[src/rtl/hack_kbd_pkg.sv]
// Shared constants for the Hack keyboard controller: key codes and default sizes.
package hack_kbd_pkg;

  localparam int unsigned KBD_WIDTH = 16;
  localparam int unsigned KBD_DEPTH = 8;

  localparam logic [15:0] KEY_NONE  = 16'd0;
  localparam logic [15:0] NEWLINE   = 16'd128;
  localparam logic [15:0] BACKSPACE = 16'd129;
  localparam logic [15:0] LEFT      = 16'd130;
  localparam logic [15:0] UP        = 16'd131;
  localparam logic [15:0] RIGHT     = 16'd132;
  localparam logic [15:0] DOWN      = 16'd133;
  localparam logic [15:0] ESC       = 16'd140;

endpackage

[src/rtl/kbd_fifo.sv]
// Synchronous show-ahead FIFO; a push while full succeeds only when a pop happens in the same
// cycle. Head reads as 0 when empty.
module kbd_fifo #(
  parameter int unsigned WIDTH = 16,
  parameter int unsigned DEPTH = 8
) (
  input  logic                     clk,
  input  logic                     reset,
  input  logic                     push,
  input  logic                     pop,
  input  logic [WIDTH-1:0]         wdata,
  output logic [WIDTH-1:0]         rdata,
  output logic                     full,
  output logic                     empty,
  output logic [$clog2(DEPTH):0]   count
);

  localparam int unsigned PW = $clog2(DEPTH);

  logic [WIDTH-1:0] mem_q [DEPTH];
  logic [PW-1:0]    wr_ptr_q, rd_ptr_q;
  logic [PW:0]      count_q;
  logic             do_push, do_pop;

  assign empty   = (count_q == '0);
  assign full    = (count_q == (PW+1)'(DEPTH));
  assign do_pop  = pop && !empty;
  assign do_push = push && (!full || do_pop);
  assign rdata   = empty ? '0 : mem_q[rd_ptr_q];
  assign count   = count_q;

  always_ff @(posedge clk) begin
    if (reset) begin
      wr_ptr_q <= '0;
      rd_ptr_q <= '0;
      count_q  <= '0;
    end else begin
      if (do_push) wr_ptr_q <= wr_ptr_q + 1'b1;
      if (do_pop)  rd_ptr_q <= rd_ptr_q + 1'b1;
      if (do_push && !do_pop) begin
        count_q <= count_q + 1'b1;
      end else if (do_pop && !do_push) begin
        count_q <= count_q - 1'b1;
      end
    end
  end

  always_ff @(posedge clk) begin
    if (do_push && !reset) mem_q[wr_ptr_q] <= wdata;
  end

endmodule

[src/rtl/hack_kbd_ctrl.sv]
// Hack keyboard controller: held-key register plus a key-press event FIFO with sticky overflow.
// Define KBD_REPEAT_EN to build typematic auto-repeat.
module hack_kbd_ctrl
  import hack_kbd_pkg::*;
#(
  parameter int unsigned WIDTH        = KBD_WIDTH,
  parameter int unsigned DEPTH        = KBD_DEPTH,
  parameter int unsigned REPEAT_DELAY = 500,
  parameter int unsigned REPEAT_RATE  = 50
) (
  input  logic                   clk,
  input  logic                   reset,
  input  logic                   key_valid,
  input  logic [WIDTH-1:0]       key_code,
  input  logic                   key_release,
  output logic                   key_ready,
  input  logic                   rd_en,
  output logic [WIDTH-1:0]       out,
  output logic [WIDTH-1:0]       fifo_data,
  output logic                   fifo_empty,
  output logic [$clog2(DEPTH):0] fifo_count,
  output logic                   overflow,
  input  logic                   clr_overflow
);

  if (DEPTH < 2 || (DEPTH & (DEPTH - 1)) != 0) begin : g_bad_depth
    $error("hack_kbd_ctrl: DEPTH must be a power of two and at least 2");
  end
  if (REPEAT_RATE < 1 || REPEAT_DELAY < 1) begin : g_bad_repeat
    $error("hack_kbd_ctrl: REPEAT_DELAY and REPEAT_RATE must be at least 1");
  end

  logic [WIDTH-1:0] out_q, out_d;
  logic             ovf_q, ovf_d;
  logic             press, release_hit, rep_push, push_req, fifo_full, fifo_pop;

  assign press       = key_valid && !key_release && (key_code != WIDTH'(KEY_NONE));
  assign release_hit = key_valid && key_release && (key_code != WIDTH'(KEY_NONE)) &&
                       (key_code == out_q);
  assign push_req    = press || rep_push;
  assign fifo_pop    = rd_en && !fifo_empty;
  assign key_ready   = !reset;
  assign out         = out_q;
  assign overflow    = ovf_q;

  always_comb begin
    out_d = out_q;
    if (press) begin
      out_d = key_code;
    end else if (release_hit) begin
      out_d = '0;
    end
  end

  // Set beats clear when both happen in one cycle.
  always_comb begin
    ovf_d = ovf_q;
    if (push_req && fifo_full && !fifo_pop) begin
      ovf_d = 1'b1;
    end else if (clr_overflow) begin
      ovf_d = 1'b0;
    end
  end

  always_ff @(posedge clk) begin
    if (reset) begin
      out_q <= '0;
      ovf_q <= 1'b0;
    end else begin
      out_q <= out_d;
      ovf_q <= ovf_d;
    end
  end

`ifdef KBD_REPEAT_EN
  logic [31:0] rep_cnt_q, rep_cnt_d;
  logic        rep_first_q, rep_first_d;

  // rep_first selects the initial delay; afterwards the shorter rate applies.
  always_comb begin
    rep_cnt_d   = rep_cnt_q;
    rep_first_d = rep_first_q;
    rep_push    = 1'b0;
    if (press || release_hit || (out_q == '0)) begin
      rep_cnt_d   = '0;
      rep_first_d = 1'b1;
    end else if ((rep_cnt_q + 32'd1) == (rep_first_q ? 32'(REPEAT_DELAY) : 32'(REPEAT_RATE))) begin
      rep_push    = 1'b1;
      rep_cnt_d   = '0;
      rep_first_d = 1'b0;
    end else begin
      rep_cnt_d = rep_cnt_q + 32'd1;
    end
  end

  always_ff @(posedge clk) begin
    if (reset) begin
      rep_cnt_q   <= '0;
      rep_first_q <= 1'b1;
    end else begin
      rep_cnt_q   <= rep_cnt_d;
      rep_first_q <= rep_first_d;
    end
  end
`else
  assign rep_push = 1'b0;
`endif

  kbd_fifo #(
    .WIDTH (WIDTH),
    .DEPTH (DEPTH)
  ) u_fifo (
    .clk   (clk),
    .reset (reset),
    .push  (push_req),
    .pop   (rd_en),
    .wdata (out_d),
    .rdata (fifo_data),
    .full  (fifo_full),
    .empty (fifo_empty),
    .count (fifo_count)
  );

endmodule

[config.mk]
export PLATFORM = ihp-sg13g2
export DESIGN_NAME = hack_kbd_ctrl
export DESIGN_NICKNAME = d
export VERILOG_FILES = /design/src/rtl/hack_kbd_pkg.sv /design/src/rtl/kbd_fifo.sv /design/src/rtl/hack_kbd_ctrl.sv
export SDC_FILE = /design/constraint.sdc
export NUM_CORES = 1
export LEC_CHECK = 0
export BUFFER_PORTS_ARGS = -buffer_cell sg13g2_buf_4
export CAP_MARGIN = 30
export CELL_PAD_IN_SITES_DETAIL_PLACEMENT = 2
export CELL_PAD_IN_SITES_GLOBAL_PLACEMENT = 2
export CORE_ASPECT_RATIO = 0.75
export CORE_MARGIN = 20
export CORE_UTILIZATION = 25
export CTS_BUF_LIST = sg13g2_buf_8
export DETAILED_ROUTE_END_ITERATION = 12
export PLACE_DENSITY = 0.64
export SETUP_SLACK_MARGIN = 0.02
export SYNTH_ARGS = -nofsm -noshare
export SYNTH_HDL_FRONTEND = slang
export SYNTH_SLANG_ARGS = --single-unit
[constraint.sdc]
create_clock -name clk -period 1.2 [get_ports clk]
set_input_delay 0 -clock clk [delete_from_list [all_inputs] [get_ports clk]]
set_output_delay 0 -clock clk [all_outputs]
set_load 0.03 [all_outputs]
# Word level (Yosys, flattened, before mapping)

Memories as Yosys holds them, arrays and structs flattened. A register that Yosys moved wholly into a read port is not among the register bits.
Index checks and enable logic that the tools add are counted.

Reduce and logical (&&, ||, !) cells: 23
Add/subtract/negate cells: 4
Muxes and demuxes: 11
Equal/unequal tests: 2

Operator list:

| cell                                              | count |
|---|---|
| 2-to-1 mux 16 bit                                 | 3 |
| == test 16 bit                                    | 1 |
| nonzero test 16 bit                               | 1 |
| logical AND 1 bit                                 | 12 |
| 2-to-1 mux 4 bit                                  | 2 |
| adder 3 x 1 -> 3 bit (second input constant)      | 2 |
| logical NOT 1 bit                                 | 6 |
| 2-to-1 mux 3 bit                                  | 2 |
| adder 4 x 1 -> 4 bit (second input constant)      | 1 |
| == test 4 bit (second input constant)             | 1 |
| logical NOT 4 bit                                 | 1 |
| 2-to-1 mux 1 bit                                  | 4 |
| nonzero test 2 bit                                | 2 |
| subtractor 4 x 1 -> 4 bit (second input constant) | 1 |
| logical OR 1 bit                                  | 1 |

Word-level logic and storage cells: 46
Memories kept: 1
RAM bits: 128
Output and inout bits: 39
Flip-flop bits (word level): 27

Memories:

| name         | words | bits a word | rd ports | clocked after memory_dff | write ports | RTL line       | text |
|---|---|---|---|---|---|---|---|
| u_fifo.mem_q | 8     | 16          | 1        | 1                        | 1           | kbd_fifo.sv:20 | `logic [WIDTH-1:0] mem_q [DEPTH];` |

# Depth between registers and ports, before layout

Gate-level depths: netlist of the first run.

Depth in word-level cells: 9
Depth in mapped cells: 9
Depth with buffers taken out: 5

# Hierarchy

A second synthesis of the first run with hierarchy kept.

Cell total of the unflattened synthesis: 619
Area, all modules: 14,383.9 um2

By module, submodules not included:

| module        | cells an instance | area each (um2) | times used | sequential area each (um2) |
|---|---|---|---|---|
| kbd_fifo      | 454               | 12,126.8        | 1          | 6,907.4 |
| hack_kbd_ctrl | 165               | 2,257.1         | 1          | 832.8 |

# Worst setup path after synthesis of the first run

OpenSTA, ideal clock, no wires.

Path type: reg2reg
From: reg u_fifo.count_q[2], in the netlist u_fifo.count[2]
To: mem u_fifo.mem_q[0][10]
Period minus slack after synthesis: 1.286 ns
Buffers on the path: 3
Cell stages (with the launch flop): 9
Path slack: -0.086 ns
Arrival time: 1.168 ns
Path through: dfrbpq_1 buf_4 nor3_1 a21o_1 nor2_2 nand4_1 buf_8 buf_8 mux2_1

Longest elaborated chain between the ends: 8
Elaborated cells between the ends (all ways): 10

Ends and longest elaborated chain:

| what                                     | RTL line       | text |
|---|---|---|
| start: declaration                       | kbd_fifo.sv:22 | `logic [PW:0] count_q;` |
| start signal: assignment                 | kbd_fifo.sv:41 | `count_q <= count_q + 1'b1;` |
| start signal: assignment                 | kbd_fifo.sv:43 | `count_q <= count_q - 1'b1;` |
| logical NOT 4 bit                        | kbd_fifo.sv:25 | `assign empty = (count_q == '0);` |
| logical NOT 1 bit                        | kbd_fifo.sv:27 | `assign do_pop = pop && !empty;` |
| logical AND 1 bit                        | kbd_fifo.sv:27 |  |
| logical OR 1 bit *                       | kbd_fifo.sv:28 | `assign do_push = push && (!full \|\| do_pop);` |
| logical AND 1 bit *                      | kbd_fifo.sv:28 |  |
| logical AND 1 bit *                      | kbd_fifo.sv:49 | `if (do_push && !reset) mem_q[wr_ptr_q] <= wdata;` |
| 2-to-1 mux 1 bit *                       | kbd_fifo.sv:49 |  |
| 2-to-1 mux 1 bit (not written as such) * | kbd_fifo.sv:49 |  |
| end: declaration                         | kbd_fifo.sv:20 |  |

Every way passes the cells marked *; elsewhere a longest branch is shown, timed or not.

==> metrics.txt, run 1 <==
outcome=complete, but fails checks; failing checks=max-fanout violations, negative setup slack; final cell count without fillers=1079; RSZ-0062 raised after global routing=true; clk_skew=0.00681 ns; crit path kind=reg2out; min Tclk post-route=1.29 ns; routed length per instance=34.5 um; die area=79200 sq um; Power Dens Cells=722 nW/um^2; Placed Area=17300 sq um; Vias=5966; yosys warns=1; Crit path required time=1.20 ns; die height=249 um; post-route cell area=20300 sq um; Max Slew Vio Count=0; Layout Nets=1099; pins over their fanout limit=1; Tcrit/Tclk final=1.07; Layout fillers=3715; Antenna Nets Post-Route=0; CTS Buffer Depth=3; slowest stage delay, CP=0.23 ns; crit path DAT=1.29 ns; multi-input logic area=6010 sq um; DR top layer=Metal4; max-cap violation count=0; Tap Cells=0; initial antenna violation count=0; Root Driver=buf_8; core area=56700 sq um; Cell Area, Synth=14500 sq um; Crit-path slowest cell=dfrbpq_2; Sink Count=158; CP dominant cell by count=buf_8; CP Buf/Inv Count=3; Total Wirelength=around 37000 um; sequential element share of the synthesized area=0.533; 1st-iter DRT viols=165; CP cell instances=buf_8 > buf_4 > mux4_1 > nand2b_1 > a21oi_2 > buf_8; Mapped Cells=694; grt ovf=0; antenna fix cells=0; Synth Flop Type=dfrbpq_1; HPWL after detailed placement=27900 um; routability cong.=0.490; Static Leak=2410 nW; post-DR vias/cell=5.53; initial core utilization=0.256; count of input and output buffers=60; number of global-route vias before repair=6919; I/O pin count=61; Metal4 WL=between 70 and 80 um; largest net degree at the start of global routing=17; FF+latch area=around 7800 sq um; Skew-Pair Late Insertion Delay=around 0.31 ns; Rel. slew slack=0.914; CTS Buf Count=49; Max Fanout on Critical Path=4; Avg Inst Size Synth=20.9 sq um; Setup WS pre-CTS=-0.196 ns; final setup margin=-0.0866 ns; layout cell share with drive strength beyond 1=0.269; htree depth=5; TritonCTS clock tree=done; Top Family by Delay on Critical Path=buffers and inverters; Min-Delay Path Class=in2reg; FF+latch count, synth=158; final hold violations=0; Distinct cells, synth=35; FMAX=777 MHz; actual slew at the worst max-slew pin=0.215 ns; first-pass GRT wire length=53700 um; WL Metal2=about 18000 um; # DRC=0; row cnt=54; CP startpoint kind=flip-flop; setup tns final=-1.26 ns; setup violators final=44; drt pass-1 iters=4; DR WL Metal3=approximately 19000 um; worst IR drop on VDD=around 18 mV; area delta synth->final=39.6%; Die W=318 um; clock slew at reported path FFs=0.03 ns; Placed Instances=approximately 990; GRT Resource Usage Total=0.0606; Critical Path Sink Type=output port
==> final timing paths <==
path / startpoint / to / slack [ns] / cells past startpoint
worst min register to register: u_fifo.mem_q[5][10]$_DFFE_PP_ / u_fifo.mem_q[5][10]$_DFFE_PP_ / 0.28 / 2
worst max-delay path: flip-flop / fifo_data[14] / -0.09 / 6
worst min-delay path: key_code[15] / u_fifo.mem_q[3][15]$_DFFE_PP_ / 0.02 / 3
worst max register to register: u_fifo.count[3]$_SDFFE_PP0P_ / u_fifo.mem_q[3][4]$_DFFE_PP_ / -0.06 / 7
==> where the power goes <==
group	switching (mW)	total [mW]	internal, mW
Sequential	0.131	7.69	7.56
Combinational	1.05	2.25	1.20
Clock	1.71	4.70	3.00
==> final cells by class <==
class	count	share of cell area
clock buffers	49	0.0570
multi-input cells	441	0.296
repair buffers	248	0.201
tie cells	158	0.0565
inverters	21	0.00563
flip-flops and latches	158	0.383
clock inverters	4	0.00107
==> registers in the layout (all words and copies together) (netlist names), named ones only <==
name / flops
u_fifo.mem_q: 128
out: 16
u_fifo.count: 4
u_fifo.rd_ptr_q: 3
u_fifo.wr_ptr_q: 3
overflow: 1
==> per-stage QoR <==
| stage | power (mW) | hold WS, ns | util |
|---|---|---|---|
| finish | 14.6 | 0.0236 | 0.358 |
| global route | 15.2 | 0.0126 | 0.358 |
| CTS | 14.6 | 0.00241 | 0.343 |
| detailed placement | 9.52 | 0.178 | 0.305 |
| global placement | 9.51 | 0.175 | 0.305 |
| floorplan | 8.78 | 0.162 | - |
==> logic make-up after synthesis <==
logic type             after synthesis  share of synthesized area
XOR/XNOR                            21                     0.0210
other                                1                   0.000500
buffers and inverters               94                     0.0733
AND/OR/NAND/NOR                    181                      0.109
flip-flops                         158                      0.533
AO/OA/AOI/OAI                      128                     0.0813
multiplexers                       111                      0.183
==> worst min-delay path, cell delays in order <==
cell and delay, ns:
buf_4 0.08, and2_1 0.10, mux2_1 0.12
==> timing repair <==
action                                  4_1_cts  5_1_grt
pin swaps                                    33       50
hold buffers                                 10        0
endpoints found under the hold margin        13        0
setup buffers                                14       19
resized for setup                            89       80
endpoints found under the setup margin      114      165
==> per-layer routing <==
layer,vias to the layer above,track usage
Metal1,3181,-
Metal2,2766,0.126
Metal3,19,0.117
Metal4,0,0
Metal5,-,0
==> layout by cell type (no fill, tap or decap), drive strengths merged, types with 4 or more instances in the layout <==
master and count:
a21oi 54, and2 20, buf 287, dfrbpq 158, dlygate4sd3 9, inv 25, mux2 79, mux4 32
nand2 83, nand2b 19, nand3 8, nand4 5, nor2 17, nor2b 5, nor3 5, nor4 12
o21ai 70, tiehi 158, xnor2 4, xor2 17
==> synthesized netlist by cell type (8+ instances only) <==
cell,n,area [sq um]
nand2_1,82,595
nor4_1,8,87.1
nand2b_1,19,172
xor2_1,17,247
dfrbpq_1,158,7740
buf_8,11,259
buf_2,20,181
nor2_1,14,102
buf_1,18,131
o21ai_1,70,635
mux4_1,32,1220
buf_4,23,334
nand3_1,8,72.6
and2_1,20,181
a21oi_1,53,481
mux2_1,79,1430
inv_1,21,114
No activity file was read; power rests on OpenSTA's default activity.
==> inputs of run 2 (changes only) <==
--- a/config.mk
+++ b/config.mk
@@ -15,6 +15,7 @@
 export CTS_BUF_LIST = sg13g2_buf_8
 export DETAILED_ROUTE_END_ITERATION = 12
 export PLACE_DENSITY = 0.64
+export RECOVER_POWER = 50
 export SETUP_SLACK_MARGIN = 0.02
 export SYNTH_ARGS = -nofsm -noshare
 export SYNTH_HDL_FRONTEND = slang
==> run 2 against run 1 <==
Critical path type unchanged; first-iteration DRC count decreased by 1.8%; critical endpoint unchanged; non-clock buffer count stayed put; largest cell class unchanged; via count is essentially flat; worst setup slack got worse by 0.0065 ns; highest routed layer is now Metal5; flip-flop and latch count stayed put; maximum frequency is 0.50% lower; the run still ends with max-fanout violations, negative setup slack unresolved; cell area is 0.80% lower.
==> metrics.txt, run 2 (synthesis results as in run 1) <==
max-cap violation count=0; # DRC=0; Die W=318 um; Tap Cells=0; row cnt=54; I/O pin count=61; number of global-route vias before repair=6919; Antenna Nets Post-Route=0; Sink Count=158; slowest stage delay, CP=approximately 0.23 ns; Seq pwr share=0.526; Clock power frac=0.322; Static Leak=2420 nW; HPWL after detailed placement=roughly 28000 um; grt ovf=0; GRT Resource Usage Total=0.0606; Top reg by flops=u_fifo.mem_q; Final Total Pwr=14.6 mW; DR WL Metal3=19100 um; count of input and output buffers=60; Int Pwr=about 12 mW; post-DR vias/cell=5.53; Critical Path Sink Type=output port; die area=79200 sq um; largest net degree at the start of global routing=17; pins over their fanout limit=1; RSZ-0062 raised after global routing=true; routability cong.=0.490; Setup WS pre-CTS=-0.196 ns; crit path DAT=1.29 ns; setup violators final=48; Comb pwr share=0.152; sw frac=0.197; Layout fillers=3730; CP cell instances=buf_8 > buf_4 > mux4_1 > nand2b_1 > a21oi_2 > buf_8; CP dominant cell by count=buf_8; CTS Buffer Depth=3; post-route cell area=just over 20000 sq um; Layout Nets=approximately 1100; Crit-path slowest cell=dfrbpq_2; die height=249 um; Power Dens Cells=~730 nW/um^2; Top Family by Delay on Critical Path=buffers and inverters; area delta synth->final=38.5%; Tcrit/Tclk final=1.08; CTS Buf Count=slightly below 50; Max Fanout on Critical Path=4; layout cell share with drive strength beyond 1=0.246; clock slew at reported path FFs=0.03 ns; crit path kind=reg2out; Root Driver=buf_8; TritonCTS clock tree=done; first-pass GRT wire length=53700 um; Max Slew Vio Count=0; Rel. slew slack=0.914; drt pass-1 iters=4; multi-input logic area=6010 sq um; final setup margin=-0.0930 ns; htree depth=5; core area=about 57000 sq um; FMAX=773 MHz; CP Buf/Inv Count=3; Total Wirelength=37300 um; Placed Area=17300 sq um; Largest register FFs=128; Metal4 WL=roughly 170 um; initial core utilization=0.256; clk_skew=0.00721 ns; routed length per instance=between 30 and 40 um; FF+latch area=7760 sq um; commonest cells after routing, fill and taps aside=158 x tiehi, 147 x dfrbpq_1, 106 x buf_8; Vias=5969; failing checks=max-fanout violations, negative setup slack; Skew-Pair Late Insertion Delay=0.31 ns; final hold violations=0; antenna fix cells=0; 1st-iter DRT viols=~160; Min-Delay Path Class=in2reg; worst IR drop on VDD=approximately 18 mV; min Tclk post-route=1.29 ns; CP startpoint kind=flip-flop; initial antenna violation count=0; outcome=complete, but fails checks; WL Metal2=17900 um; actual slew at the worst max-slew pin=0.216 ns; Switching Power=2.88 mW; commonest non-fill, non-tap cell in the layout=tiehi; Crit path required time=1.20 ns
run 2: changes by cell type in the layout (fill, tap and decap cells not counted):
cell      change
and3_1        +1
and4_2        -1
dfrbpq_2      -1
and4_1        +1
dfrbpq_1      +1
buf_4        -22
and3_2        -1
buf_1        +22
run 2: metrics by stage:
stage / instances / utilization / hold slack, ns / setup TNS, ns
6_report: 1079 / 0.355 / 0.0239 / -1.78
2_1_floorplan: 851 / - / 0.162 / 0
3_5_place_dp: 986 / 0.305 / 0.178 / -5.49
5_1_grt: 1079 / 0.355 / 0.0126 / -9.66
4_1_cts: 1062 / 0.343 / 0.00241 / -0.772
3_3_place_gp: 986 / 0.305 / 0.175 / -4.67
run 2: per-layer routing:
metal	global-route usage	up-vias	share of wire
Metal1	-	3182	-
Metal2	0.126	2761	0.48
Metal3	0.117	24	0.51
Metal4	0	2	0.0046
Metal5	0	-	0.0013
run 2: cell type report:
cell class / instances / share of cell area
timing repair buffer: 248 / 0.195
sequential: 158 / 0.386
inverter: 21 / 0.00568
multi-input combinational: 441 / 0.298
clock inverter: 4 / 0.00108
tie: 158 / 0.0570
clock buffer: 49 / 0.0574
run 2: power groups by stage:
stage | Clock, mW | Combinational (mW) | Sequential [mW]
after detailed placement | 0 | 1.78 | 7.74
after global routing | 5.00 | 2.42 | 7.71
final | 4.70 | 2.23 | 7.69
after global placement | 0 | 1.77 | 7.74
after floorplan | 0 | 1.05 | 7.73
after CTS | 4.76 | 2.20 | 7.68
run 2: worst paths after layout:
kind,to,startpoint,cells past startpoint,slack [ns]
min,u_fifo.mem_q[4][13]$_DFFE_PP_,key_code[13],3,0.02
max reg2reg,u_fifo.mem_q[3][4]$_DFFE_PP_,u_fifo.count[3]$_SDFFE_PP0P_,7,-0.07
max,fifo_data[14],flip-flop,6,-0.09
min reg2reg,u_fifo.mem_q[5][10]$_DFFE_PP_,u_fifo.mem_q[5][10]$_DFFE_PP_,2,0.28
run 2: repair_timing:
| item | 4_1_cts | 5_1_grt |
|---|---|---|
| hold buffers | 10 | 0 |
| hold endpoints to repair | 13 | 0 |
| setup buffers | 14 | 19 |
| gates resized for setup | 89 | 80 |
| setup endpoints to repair | 114 | 165 |
| pin swaps | 33 | 50 |
run 2: tightest hold or removal path, cell delays in order:
cell and delay (ns):
buf_4 0.07, buf_1 0.10, mux2_1 0.12
==> inputs of run 3 (changes only) <==
--- a/config.mk
+++ b/config.mk
@@ -14,9 +14,10 @@
 export CORE_UTILIZATION = 25
 export CTS_BUF_LIST = sg13g2_buf_8
 export DETAILED_ROUTE_END_ITERATION = 12
-export PLACE_DENSITY = 0.64
+export PLACE_DENSITY = 0.63
 export RECOVER_POWER = 50
 export SETUP_SLACK_MARGIN = 0.02
 export SYNTH_ARGS = -nofsm -noshare
 export SYNTH_HDL_FRONTEND = slang
+export SYNTH_HIERARCHICAL = 1
 export SYNTH_SLANG_ARGS = --single-unit
==> run 3 against run 2 <==
Critical path depth rose by 2; the flow still finishes with violations (max-fanout violations, negative setup slack); largest cell class unchanged; first-iteration DRC count up 19%; final cell count is 7.5% lower; cell area shrank 5.5%; routed wire length is 16% lower; clock power fell by 1%.
==> metrics.txt, run 3 <==
Die W=317 um; Layout Nets=1017; Crit path required time=1.20 ns; routed length per instance=31.5 um; Vias=roughly 5400; die height=248 um; worst reg-to-reg path cell count=9; Seq pwr share=0.562; Reg-to-Reg End=u_fifo/mem_q[6][6]$_DFFE_PP_; Final Total Pwr=13.7 mW; first-pass GRT wire length=48300 um; commonest non-fill, non-tap cell in the layout=tiehi; Tap Cells=0; crit path kind=reg2out; CP startpoint kind=flip-flop; layout cell share with drive strength beyond 1=0.225; Critical Path Sink Type=output port; Total Wirelength=31500 um; min Tclk post-route=1.46 ns; Tcrit/Tclk final=1.21; count of input and output buffers=60; WL Metal2=16400 um; Largest register FFs=128; top cells by area, synth=dfrbpq_1 54%, mux2_1 15%, mux4_1 8.5%, nand2_1 2.9%, o21ai_1 2.2%; Power Dens Cells=723 nW/um^2; GRT Resource Usage Total=0.0539; antenna fix cells=0; Root Driver=buf_8; top-area cell type share of the netlist area=0.538; Comb pwr share=0.101; actual slew at the worst max-slew pin=0.258 ns; Min-Delay Path Class=in2reg; Distinct cells, synth=39; initial antenna violation count=0; worst IR drop on VDD=19.4 mV; grt ovf=0; HPWL after detailed placement=23700 um; 1st-iter DRT viols=roughly 190; clock slew at reported path FFs=0.03 ns; commonest cells in the netlist=158 x dfrbpq_1, 122 x mux2_1, 57 x nand2_1; Metal4 WL=18 um; routability cong.=0.482; post-route cell area=19000 sq um; HP Start=key_code[0]; initial core utilization=0.255; FMAX=just under 700 MHz; outcome=complete, but fails checks; Avg Inst Size Synth=~23 sq um; hold path cells=4; Max Fanout on Critical Path=6; Static Leak=2450 nW; Clock power frac=0.337; Mapped Cells=619; clk_skew=0.00682 ns; commonest cells after routing, fill and taps aside=158 x tiehi, 142 x dfrbpq_1, 122 x mux2_1; yosys warns=4; # DRC=0; max-cap violation count=0; Rel. slew slack=0.897; CTS Buffer Depth=3; largest net degree at the start of global routing=17; final setup margin=-0.258 ns; setup violators final=160; Skew-Pair Late Insertion Delay=0.31 ns; Max Slew Vio Count=0; TritonCTS clock tree=done; DR WL Metal3=~15000 um; reg2reg start=out[8]$_SDFF_PP0_; I/O pin count=between 60 and 70; row cnt=54; failing checks=max-fanout violations, negative setup slack; pins over their fanout limit=1; die area=78500 sq um; sw frac=0.175; FF+latch count, synth=158; Layout fillers=~3700; Synth area leader=dfrbpq_1; area delta synth->final=32.1%; number of global-route vias before repair=approximately 6300; Cell Area, Synth=14400 sq um; final hold violations=0; Sink Count=between 150 and 200; Synth Flop Type=dfrbpq_1; CTS Buf Count=49; drt pass-1 iters=4; core area=56400 sq um; WHS Endpoint=out[0]$_SDFF_PP0_; post-DR vias/cell=5.41; hold_ws=0.0169 ns; RSZ-0062 raised after global routing=true; setup tns final=-24.43 ns; sequential element share of the synthesized area=0.538; top-count cell post-synth=dfrbpq_1; crit path DAT=roughly 1.5 ns; htree depth=5; Placed Area=around 17000 sq um; Switching Power=2.41 mW; Int Pwr=~11 mW; Top reg by flops=u_fifo/mem_q; Antenna Nets Post-Route=0; Worst R2R Setup Slack=-0.23 ns; Finished Core Util=0.337
run 3: worst max-delay path by stage:
stage                                            start                       endpoint  slack (ns)  cells after the start
after detailed placement                   key_release  u_fifo/mem_q[3][12]$_DFFE_PP_       -0.34                      9
final                     u_fifo/count[3]$_SDFFE_PP0P_                  fifo_data[13]       -0.26                      8
after global placement                     key_release   u_fifo/mem_q[3][5]$_DFFE_PP_       -0.32                      9
after global routing      u_fifo/count[3]$_SDFFE_PP0P_                   fifo_data[5]       -0.38                      7
after floorplan                     out[13]$_SDFF_PP0_   u_fifo/mem_q[3][5]$_DFFE_PP_       -0.15                      8
after CTS                 u_fifo/count[2]$_SDFFE_PP0P_                   fifo_data[5]       -0.32                      7
run 3: area by class of cell:
type / count / area (sq um) / area share
sequential: 158 / 7770 / 0.409
multi-input combinational: 360 / 5620 / 0.296
timing repair buffer: 228 / 3060 / 0.161
clock buffer: 49 / 1160 / 0.0608
tie: 158 / 1150 / 0.0603
inverter: 40 / 232 / 0.0122
clock inverter: 5 / 27.2 / 0.00143
run 3: what timing repair did:
item | 4_1_cts | 5_1_grt
pin swaps | 32 | 17
endpoints found under the setup margin | 161 | 163
cloned | 0 | 0
gates resized for setup | 13 | 16
endpoints found under the hold margin | 17 | 0
hold buffers | 19 | 0
setup buffers | 13 | 6
run 3: worst max-delay path: stages (launching register included):
cell and delay (ns):
dfrbpq_2 0.18, buf_2 0.08, or4_2 0.28, and2_2 0.18
buf_8 0.11, buf_1 0.08, a22oi_1 0.10, inv_1 0.05
buf_4 0.09
run 3: layer usage:
metal	GRT usage	up-vias	part of all wire
Metal2	0.124	2463	0.52
Metal1	-	2930	-
Metal4	0	0	0.00057
Metal5	0	-	0
Metal3	0.0944	8	0.48
run 3: through the flow:
step	worst slack [ns]	instances
3_3_place_gp	-0.325	909
4_1_cts	-0.323	992
2_1_floorplan	-0.149	775
5_1_grt	-0.383	998
3_5_place_dp	-0.338	909
6_report	-0.258	998
run 3: logic make-up after synthesis:
group,Yosys count,synth area share
multiplexers,161,0.248
flip-flops,158,0.538
AND/OR/NAND/NOR,112,0.0713
buffers and inverters,99,0.0742
AO/OA/AOI/OAI,64,0.0439
XOR/XNOR,23,0.0232
other,2,0.00101
run 3: power groups by stage:
stage          clock network, mW  registers (mW)  logic (mW)
2_1_floorplan                  0            7.78       0.756
3_3_place_gp                   0            7.78        1.28
3_5_place_dp                   0            7.79        1.30
4_1_cts                     4.73            7.73        1.37
5_1_grt                     4.98            7.75        1.52
6_report                    4.63            7.73        1.39
